===== config.mk =====
export PLATFORM = ihp-sg13g2
export DESIGN_NAME = digest_serializer
export DESIGN_NICKNAME = d
export VERILOG_FILES = /design/src/rtl/digest_serializer.sv
export SDC_FILE = /design/constraint.sdc
export NUM_CORES = 1
export LEC_CHECK = 0
export BUFFER_PORTS_ARGS = -buffer_cell sg13g2_buf_2
export CAP_MARGIN = 20
export CORE_MARGIN = 20
export CORE_UTILIZATION = 50
export CTS_CLUSTER_SIZE = 6
export DETAILED_ROUTE_END_ITERATION = 8
export HOLD_SLACK_MARGIN = 0.05
export PLACE_DENSITY_LB_ADDON = 0.05
export SLEW_MARGIN = 10
export SYNTH_ARGS = -nofsm -noshare
export SYNTH_HDL_FRONTEND = slang
export SYNTH_SLANG_ARGS = --single-unit
export TNS_END_PERCENT = 1

===== constraint.sdc =====
create_clock -name clk -period 4.9 [get_ports clk]
set_input_delay 0.245 -clock clk [delete_from_list [all_inputs] [get_ports clk]]
set_output_delay 0.245 -clock clk [all_outputs]
set_load 0.005 [all_outputs]

===== src/rtl/digest_serializer.sv =====
// digest_serializer: latches a digest and streams it to a UART transmitter one byte at a time.
// Define DIGEST_SERIALIZER_HEX_ASCII_EN to send the digest as lowercase hex text followed by CR LF.
module digest_serializer #(
  parameter int DATA_WIDTH    = 32,
  parameter int WORD_COUNT    = 8,
  parameter int TIMEOUT_LIMIT = 4340
) (
  input  logic                             clk,
  input  logic                             rst,
  input  logic [DATA_WIDTH*WORD_COUNT-1:0] digest_in,
  input  logic                             digest_dv_in,
  input  logic                             tx_done_in,
  output logic [7:0]                       tx_byte_out,
  output logic                             tx_dv_out,
  output logic                             DS_busy_out,
  output logic                             DS_done_out,
  output logic                             DS_err_out,
  output logic [6:0]                       DS_counter_out
);

  localparam int DIGEST_BITS = DATA_WIDTH * WORD_COUNT;
  localparam int NUM_BYTES   = DIGEST_BITS / 8;
`ifdef DIGEST_SERIALIZER_HEX_ASCII_EN
  localparam int NUM_CHARS   = 2 * NUM_BYTES + 2;
`else
  localparam int NUM_CHARS   = NUM_BYTES;
`endif
  localparam logic [6:0] LAST_INDEX = 7'(NUM_CHARS - 1);
  localparam int TW = $clog2(TIMEOUT_LIMIT + 1);
  localparam logic [TW-1:0] TIMEOUT_LAST = TW'(TIMEOUT_LIMIT - 1);

  typedef enum logic [2:0] {IDLE, LOAD, SEND, WAIT, DONE} state_t;

  state_t                 state;
  logic [DIGEST_BITS-1:0] shift_reg;
  logic [TW-1:0]          timeout_cnt;
  logic [7:0]             top_byte;
  logic [7:0]             next_char;
  logic                   shift_now;

  assign top_byte = shift_reg[DIGEST_BITS-1 -: 8];

`ifdef DIGEST_SERIALIZER_HEX_ASCII_EN
  function automatic logic [7:0] hex_char(input logic [3:0] n);
    return (n < 4'd10) ? {4'h3, n} : 8'h57 + {4'h0, n};
  endfunction

  // Even indices carry the high nibble; the register only advances after the low nibble.
  always_comb begin
    next_char = 8'h00;
    if (DS_counter_out == 7'(2 * NUM_BYTES))
      next_char = 8'h0D;
    else if (DS_counter_out == 7'(2 * NUM_BYTES + 1))
      next_char = 8'h0A;
    else if (!DS_counter_out[0])
      next_char = hex_char(top_byte[7:4]);
    else
      next_char = hex_char(top_byte[3:0]);
  end

  assign shift_now = DS_counter_out[0] && (DS_counter_out < 7'(2 * NUM_BYTES));
`else
  assign next_char = top_byte;
  assign shift_now = 1'b1;
`endif

  always_ff @(posedge clk or posedge rst) begin
    if (rst) begin
      state          <= IDLE;
      shift_reg      <= '0;
      timeout_cnt    <= '0;
      tx_byte_out    <= 8'h00;
      tx_dv_out      <= 1'b0;
      DS_busy_out    <= 1'b0;
      DS_done_out    <= 1'b0;
      DS_err_out     <= 1'b0;
      DS_counter_out <= 7'd0;
    end else begin
      tx_dv_out   <= 1'b0;
      DS_done_out <= 1'b0;
      case (state)
        IDLE: begin
          if (digest_dv_in) begin
            shift_reg      <= digest_in;
            DS_counter_out <= 7'd0;
            DS_err_out     <= 1'b0;
            DS_busy_out    <= 1'b1;
            state          <= LOAD;
          end
        end
        LOAD: begin
          tx_byte_out <= next_char;
          state       <= SEND;
        end
        SEND: begin
          tx_dv_out   <= 1'b1;
          timeout_cnt <= '0;
          state       <= WAIT;
        end
        // A done arriving on the final allowed cycle still wins over the timeout.
        WAIT: begin
          if (tx_done_in) begin
            if (DS_counter_out == LAST_INDEX) begin
              state <= DONE;
            end else begin
              DS_counter_out <= DS_counter_out + 7'd1;
              if (shift_now)
                shift_reg <= {shift_reg[DIGEST_BITS-9:0], 8'h00};
              state <= LOAD;
            end
          end else if (timeout_cnt == TIMEOUT_LAST) begin
            DS_err_out  <= 1'b1;
            DS_busy_out <= 1'b0;
            state       <= IDLE;
          end else begin
            timeout_cnt <= timeout_cnt + 1'b1;
          end
        end
        DONE: begin
          DS_done_out <= 1'b1;
          DS_busy_out <= 1'b0;
          state       <= IDLE;
        end
        default: state <= IDLE;
      endcase
    end
  end

endmodule


==> qor.txt, run 1 <==
Syn Nets: 1548
Internal Power: 7.10 mW
worst path cell trace: nand3b_1 > nor2_2 > and2_1 > buf_1 > buf_1 > buf_1 > buf_1 > buf_1 > buf_1 > a22oi_1 > o21ai_1
Max Fclk: 446 MHz
CP Launch Type: flip-flop
Switching Fraction: 22.7%
largest stage delay on the critical path: 260 ps
post-CTS setup buffer count: 0
tap cells: 0
CTS tree: done
post-DP HPWL: 40.2 mm
sequential area share after synthesis: 59.5%
worst hold path class: in2reg
cell area after synthesis: 24000 um^2
cells after synthesis: 1288
H-tree Lvls: 3
total routed wirelength: 50.8 mm
initial drt markers: 490
critical path arrival: 2430 ps
post-synth top area cell: dfrbpq_1
# clock sinks: 291
Required @ worst endpoint: 5090 ps
Final Setup Violations: 0
Ports: 279
Area Overhead vs Synth: 19.3%
Layout Skew: 8.71 ps
post-cts resize count: 0
period utilization: 45.8%
Most used DFF post-synth: dfrbpq_1
max reg flops: 256
RSZ-0062 raised after global routing: no
Synth area leaders: dfrbpq_1 (59%), a22oi_1 (11%), o21ai_1 (10%)
crit path buf inv count: 6
Tot GR Track Use: 9.80%
Setup CP Type: reg2reg
Total Neg Setup Slack: 0 ps
post-layout net count: 1960
Clk Latency, worst-skew pair: 330 ps
largest net degree at the start of global routing: 9
Worst IR Drop VDD: 5.59 mV
Max-slew headroom: 65.4%
Static Leak: 1350 nW
Ys Warns: 1
outcome: finished clean
Reg power frac: 54.7%
first-pass GRT wire length: 76.6 mm
Placer Congestion: 0.558
Avg Inst Size Synth: 18.6 um^2
Period minus WS final: 2240 ps
Hold Buf Count CTS: 0
GRT overflow: 0
die footprint: 67100 um^2
PortBufs: 278
antenna violations before repair: 0
clock-pin slew on the worst setup and hold paths: 20 ps
power consumption: 9.19 mW
Switch Pwr: 2.08 mW
number of global-route vias before repair: 11.2k
Max Fanout on Critical Path: 8
routed len/inst: 29.8 um
Power Density: 321 nW/um^2
share of the synthesized area in the top cell type: 59.5%
Clk pwr share: 28.0%
Cell Rows: 57
Final Hold Fails: 0
Crit path top cell by count: buf_1
starting density of the core: 51.0%
Commonest cells post-synth: dfrbpq_1 (291), o21ai_1 (271), inv_1 (266), a22oi_1 (249), buf_1 (32)
max-cap check violation count: 0
cts bufs inserted: 58
#FFs+latches synth: 291
crit path max-delay cell type: dfrbpq_1
vias: 10.5k
core area: 47100 um^2
Synth cell types: 30
part of the power in combinational logic: 17.3%
root buffer cell: buf_8
worst slew pin tran: 868 ps
crit-path leading delay family: buffers and inverters
Die Y: 259 um
Routed Antenna Nets: 0
DRC: 0
vias per inst: 6.15
most numerous cell in the Yosys netlist: dfrbpq_1
pins over their slew limit: 0
die width: 259 um
CP endpoint kind: flip-flop
drt pass-1 iters: 4
Bufs on Longest Clock Path: 3
share of layout cells above drive strength 1: 20.6%
ANT cells: 0
pins over their fanout limit: 0
[kinds of logic after synthesis]
logic type	Yosys count	share of synthesized area, %
AO/OA/AOI/OAI	528	21.9
buffers and inverters	367	14.1
flip-flops	291	59.5
AND/OR/NAND/NOR	86	3.33
multiplexers	11	0.833
XOR/XNOR	5	0.303
[power groups by stage]
stage | Combinational (mW) | Sequential, mW | Clock (mW)
after floorplan | 1.53 | 4.94 | 0
after global placement | 1.56 | 5.04 | 0
after detailed placement | 1.59 | 5.05 | 0
after CTS | 1.59 | 5.03 | 2.59
after global routing | 1.82 | 5.10 | 2.68
final | 1.59 | 5.03 | 2.57
[path summary, 6_finish.rpt]
kind,from,endpoint,slack [ps],depth (start not counted)
min in group asynchronous,rst,shift_reg[7]$_DFFE_PP0P_,360,3
worst min-delay path,digest_in[1],shift_reg[1]$_DFFE_PP0P_,100,3
worst max-delay path,state[1]$_DFFE_PP0P_,shift_reg[197]$_DFFE_PP0P_,2660,11
max in group asynchronous,rst,shift_reg[171]$_DFFE_PP0P_,3270,8
worst max register to register,state[1]$_DFFE_PP0P_,shift_reg[197]$_DFFE_PP0P_,2660,11
worst min register to register,shift_reg[2]$_DFFE_PP0P_,shift_reg[2]$_DFFE_PP0P_,290,2
[worst min-delay path, stage by stage]
cell and delay, ps:
buf_2 60, inv_1 30, o21ai_1 50
[per-stage QoR]
stage          setup slack, ps  std cells  hold slack (ps)  cell area [um^2]  utilization (%)
6_report                  2660       1706             96.6             28600             60.8
3_5_place_dp              2690       1640              285             25800             54.9
3_3_place_gp              2760       1640              285             25800             54.9
2_1_floorplan             1970       1288              268             24000                -
4_1_cts                   2670       1706             68.3             28600             60.8
5_1_grt                   2400       1706             74.3             28600             60.8
[layout make-up]
| class | count | area [um^2] |
|---|---|---|
| Clock buffer | 66 | 2780 |
| Fill cell | 2430 | 18500 |
| Inverter | 266 | 1450 |
| Multi-Input combinational cell | 630 | 6330 |
| Sequential cell | 291 | 14300 |
| Timing Repair Buffer | 453 | 3790 |
[cell usage in the layout (no fill, tap or decap), types with 10 or more instances in the layout]
master    count
inv_1       265
buf_16       56
nand3_1      23
o21ai_1     271
a22oi_1     249
buf_8        10
buf_1       175
mux2_1       11
dfrbpq_1    291
nor2_1       16
buf_2       278
[per-layer routing]
metal / up-vias / track usage (%) / wire length [um]
Metal1: 5517 / - / -
Metal5: - / 0 / 0
Metal3: 138 / 15.8 / 22900
Metal2: 4841 / 24.2 / 27100
Metal4: 0 / 0 / 786
Note: power is estimated with default switching activity, not from simulation.
==> run 2: changes to the inputs <==
- clock period: 4.9 -> 1.95 ns (I/O delays scaled with it)
==> qor.txt, run 2 (synthesized netlist as in run 1, its figures left out) <==
Ports: 279
total routed wirelength: 57.7 mm
Layout Skew: 6.87 ps
crit path max-delay cell type: dfrbpq_1
pins over their fanout limit: 0
tap cells: 0
Routed Antenna Nets: 0
post-layout net count: 2245
RR Startpoint: state[1]$_DFFE_PP0P_
routed len/inst: 29.0 um
part of the power in combinational logic: 19.0%
Worst IR Drop VDD: 12.3 mV
WL Metal4: 2.65 mm
initial drt markers: 742
RSZ-0062 raised after global routing: no
critical path arrival: 1830 ps
Clk pwr share: 27.4%
first-pass GRT wire length: 86.8 mm
Reg power frac: 53.6%
post-cts resize count: 0
Setup CP Type: reg2reg
Max Fanout on Critical Path: 8
share of layout cells above drive strength 1: 18.5%
# clock sinks: 291
root buffer cell: buf_8
Die Y: 259 um
R2R cell count: 8
wire length on Metal2: 30.5 mm
Hold Crit Start: shift_reg[1]$_DFFE_PP0P_
post-CTS setup buffer count: 0
Power Density: 713 nW/um^2
hold path depth: 2
vias per inst: 6.05
die footprint: 67100 um^2
ANT cells: 0
max reg flops: 256
Total Neg Setup Slack: 0 ps
CTS tree: done
pins over their slew limit: 0
worst path cell trace: nand3b_1 > nor2_2 > and2_1 > buf_8 > buf_2 > buf_1 > a22oi_1 > o21ai_1
Static Leak: 1190 nW
vias: 12.0k
dpl ws: 301 ps
Area Overhead vs Synth: 38.2%
worst slew pin tran: 289 ps
worst flop-to-flop path endpoint: shift_reg[45]$_DFFE_PP0P_
CP Launch Type: flip-flop
Bufs on Longest Clock Path: 3
number of global-route vias before repair: 12.5k
Period minus WS final: 1650 ps
Switching Fraction: 22.8%
DRC: 0
CP endpoint kind: flip-flop
GRT overflow: 0
Hold Path End: shift_reg[1]$_DFFE_PP0P_
Max-slew headroom: 88.5%
reg2reg setup slack: 300 ps
Max Fclk: 607 MHz
outcome: finished clean
worst setup margin: 302 ps
Detail Route Metal3 WL: 24.6 mm
core area: 47100 um^2
Clk Latency, worst-skew pair: 330 ps
Final Setup Violations: 0
die width: 259 um
PortBufs: 278
Final Hold Fails: 0
crit path buf inv count: 3
Cell Rows: 57
most common cell after layout, fill and taps aside: dfrbpq_1
Placer Congestion: 0.553
commonest cells after routing, fill and taps aside: dfrbpq_1 (291), buf_2 (286), o21ai_1 (271), inv_1 (265), dlygate4sd3_1 (259)
clock-pin slew on the worst setup and hold paths: 20 ps
cts bufs inserted: 58
max-cap check violation count: 0
largest net degree at the start of global routing: 9
Switch Pwr: 5.40 mW
period utilization: 84.5%
post-DP HPWL: 41.0 mm
antenna violations before repair: 0
crit-path leading delay family: simple AND/OR/NAND/NOR gates
worst hold path class: reg2reg
starting density of the core: 51.0%
drt pass-1 iters: 4
largest stage delay on the critical path: 250 ps
Internal Power: 18.2 mW
Required @ worst endpoint: 2140 ps
H-tree Lvls: 3
Tot GR Track Use: 11.1%
-- run 2: cell types whose count changed in the layout (fill, tap and decap cells not counted) --
cell / change
buf_1: +10
buf_2: +8
buf_4: +5
buf_8: +3
dlygate4sd3_1: +259
inv_2: -1
inv_4: +1
-- run 2: final cells by class --
class,count,area [um^2]
clock buffers,66,2780
fillers,1995,13900
flip-flops and latches,291,14300
inverters,266,1450
multi-input cells,630,6330
repair buffers,738,8310
-- run 2: worst max-delay path by stage --
stage | startpoint | end | slack [ps] | depth (start not counted)
global placement | state[1]$_DFFE_PP0P_ | shift_reg[139]$_DFFE_PP0P_ | 360 | 8
finish | state[1]$_DFFE_PP0P_ | shift_reg[45]$_DFFE_PP0P_ | 300 | 8
global route | state[1]$_DFFE_PP0P_ | shift_reg[49]$_DFFE_PP0P_ | 130 | 8
detailed placement | state[1]$_DFFE_PP0P_ | shift_reg[51]$_DFFE_PP0P_ | 300 | 8
floorplan | rst | DS_busy_out$_DFFE_PP0P_ | 370 | 1
CTS | state[1]$_DFFE_PP0P_ | shift_reg[139]$_DFFE_PP0P_ | 310 | 8
-- run 2: power groups by stage --
stage                     logic (mW)  registers (mW)  clock network [mW]
final                           4.49            12.7                6.47
after global routing            5.09            12.8                6.72
after CTS                       4.46            12.7                6.51
after detailed placement        4.12            12.7                   0
after global placement          4.02            12.7                   0
after floorplan                 3.86            12.4                   0
-- run 2: worst min-delay path, stage by stage, from the launching register on --
cell,delay [ps]
dfrbpq_1,180
nand3_1,40
o21ai_1,40
-- run 2: metrics by stage --
stage                     hold WS, ps  utilization [%]  cell area (um^2)  cells  power, mW
after global routing              289             70.4             33100   1991       24.7
after CTS                         291             70.4             33100   1991       23.6
after global placement            276             55.5             26100   1666       16.7
final                             288             70.4             33100   1991       23.6
after detailed placement          276             55.5             26100   1666       16.8
after floorplan                   208                -             24000   1288       16.2
-- run 2: what timing repair did --
action	4_1_cts	5_1_grt
hold buffers	259	0
endpoints found under the hold margin	261	0
setup endpoints to repair	0	0
-- run 2: metal layers --
layer / up-vias / GRT usage [%] / share of wire, %
Metal5: - / 0 / 0
Metal4: 0 / 0.488 / 4.6
Metal3: 358 / 16.8 / 43
Metal2: 5578 / 28.4 / 53
Metal1: 6106 / - / -
==> run 3: changes to the inputs <==
- clock period: 1.95 -> 1.4 ns (I/O delays scaled with it)
==> qor.txt, run 3 (synthesized netlist as in run 1, its figures left out) <==
# clock sinks: 291
vias per inst: 6.03
crit-path leading delay family: simple AND/OR/NAND/NOR gates
Final Setup Violations: 0
pins over their slew limit: 0
Layout Skew: 15.7 ps
CTS tree: done
Ports: 279
starting density of the core: 51.0%
crit path max-delay cell type: nand3_1
DRC: 0
die width: 259 um
Seq. cell area: 14300 um^2
CP endpoint kind: flip-flop
root buffer cell: buf_8
Power Density: 987 nW/um^2
dpl ws: -271 ps
worst slew pin tran: 291 ps
Max Fanout on Critical Path: 8
largest stage delay on the critical path: 290 ps
largest net degree at the start of global routing: 9
Tot GR Track Use: 11.3%
Period minus WS final: 1350 ps
Cell Rows: 57
worst path cell trace: nand3b_1 > buf_1 > nor2_2 > nand3_1 > or3_1 > a21oi_1
CP Depth: 6
CP Launch Type: flip-flop
total routed wirelength: 58.6 mm
die footprint: 67100 um^2
max-cap check violation count: 0
Fillers: 1990
Max-slew headroom: 88.4%
H-tree Lvls: 3
worst setup margin: 52.4 ps
PortBufs: 278
RSZ-0062 raised after global routing: yes
Max Fclk: 742 MHz
crit path buf inv count: 1
antenna violations before repair: 0
outcome: finished clean
cts bufs inserted: 58
vias: 12.2k
Required @ worst endpoint: 1590 ps
Setup CP Type: reg2reg
commonest cells after routing, fill and taps aside: buf_2 (332), dfrbpq_1 (291), o21ai_1 (271), inv_1 (265), dlygate4sd3_1 (259)
routed len/inst: 29.1 um
Die Y: 259 um
initial drt markers: 704
share of layout cells above drive strength 1: 22.6%
critical path arrival: 1540 ps
number of global-route vias before repair: 12.7k
core area: 47100 um^2
pins over their fanout limit: 0
most common cell after layout, fill and taps aside: buf_2
tap cells: 0
reg2reg setup slack: 50 ps
first-pass GRT wire length: 88.8 mm
Non-Filler Instances: 2017
Placer Congestion: 0.550
drt pass-1 iters: 5
hold path depth: 2
GRT overflow: 0
Bufs on Longest Clock Path: 3
area of the multi-input gates: 6350 um^2
post-layout net count: 2271
clock-pin slew on the worst setup and hold paths: 20 ps
Clk Latency, worst-skew pair: 340 ps
Area Overhead vs Synth: 41.4%
period utilization: 96.3%
max reg flops: 256
worst hold path class: reg2reg
Static Leak: 1160 nW
Worst IR Drop VDD: 15.6 mV
Final Hold Fails: 0
post-DP HPWL: 40.9 mm
Routed Antenna Nets: 0
R2R cell count: 6
ANT cells: 0
Inst Count DP: 1690
-- run 3: cell types whose count changed in the layout (fill, tap and decap cells not counted), sizes merged --
cell | previous run | this run
buf | 545 | 571
-- run 3: layout make-up --
cell class                      instances  area share [%]
Timing Repair Buffer                  764            26.7
Sequential cell                       291            42.1
Clock buffer                           66            8.19
Multi-Input combinational cell        630            18.7
Inverter                              266            4.31
-- run 3: final timing paths --
| check | startpoint | to |
|---|---|---|
| max | state[0]$_DFFE_PP0P_ | timeout_cnt[7]$_DFFE_PP0P_ |
| min | shift_reg[4]$_DFFE_PP0P_ | shift_reg[4]$_DFFE_PP0P_ |
| max reg2reg | state[0]$_DFFE_PP0P_ | timeout_cnt[7]$_DFFE_PP0P_ |
| min reg2reg | shift_reg[4]$_DFFE_PP0P_ | shift_reg[4]$_DFFE_PP0P_ |
| max in group asynchronous | rst | shift_reg[103]$_DFFE_PP0P_ |
| min in group asynchronous | rst | shift_reg[40]$_DFFE_PP0P_ |
-- run 3: per-stage QoR --
step	hold slack, ps	cell area [um^2]	setup TNS [ps]	total power, mW	utilization [%]
floorplan	180	24000	0	22.6	-
global placement	259	26700	0	23.6	56.7
detailed placement	265	26700	-2270	23.7	56.7
CTS	266	33700	0	33.3	71.7
global route	264	33900	-150	34.8	72.0
finish	295	33900	0	33.5	72.0
-- run 3: timing repair --
| action | CTS | global route |
|---|---|---|
| endpoints found under the hold margin | 263 | 0 |
| setup buffers | 1 | 1 |
| hold buffers | 259 | 0 |
| setup endpoints to repair | 15 | 220 |
| gates cloned | 0 | 0 |
| pin swaps | 1 | 12 |
| gates resized for setup | 4 | 54 |
-- run 3: power by group --
group / internal [mW] / switching [mW]
registers: 16.3 / 1.27
logic: 3.23 / 3.61
clock network: 6.28 / 2.75
total: 25.8 / 7.63
-- run 3: layer usage --
metal | up-vias | routed length, um | GRT usage (%)
Metal4 | 0 | 1870 | 0.0781
Metal5 | - | 0 | 0
Metal3 | 313 | 25200 | 17.2
Metal2 | 5708 | 31500 | 29.1
Metal1 | 6139 | - | -
-- run 3: worst reg2reg max path: cells and delay by family (launching register included) --
family,cells,stage delay (ps)
and+or+nand+nor,4,770
DFF,1,240
buffers and inverters,1,130
AOI/OAI and AO/OA,1,70
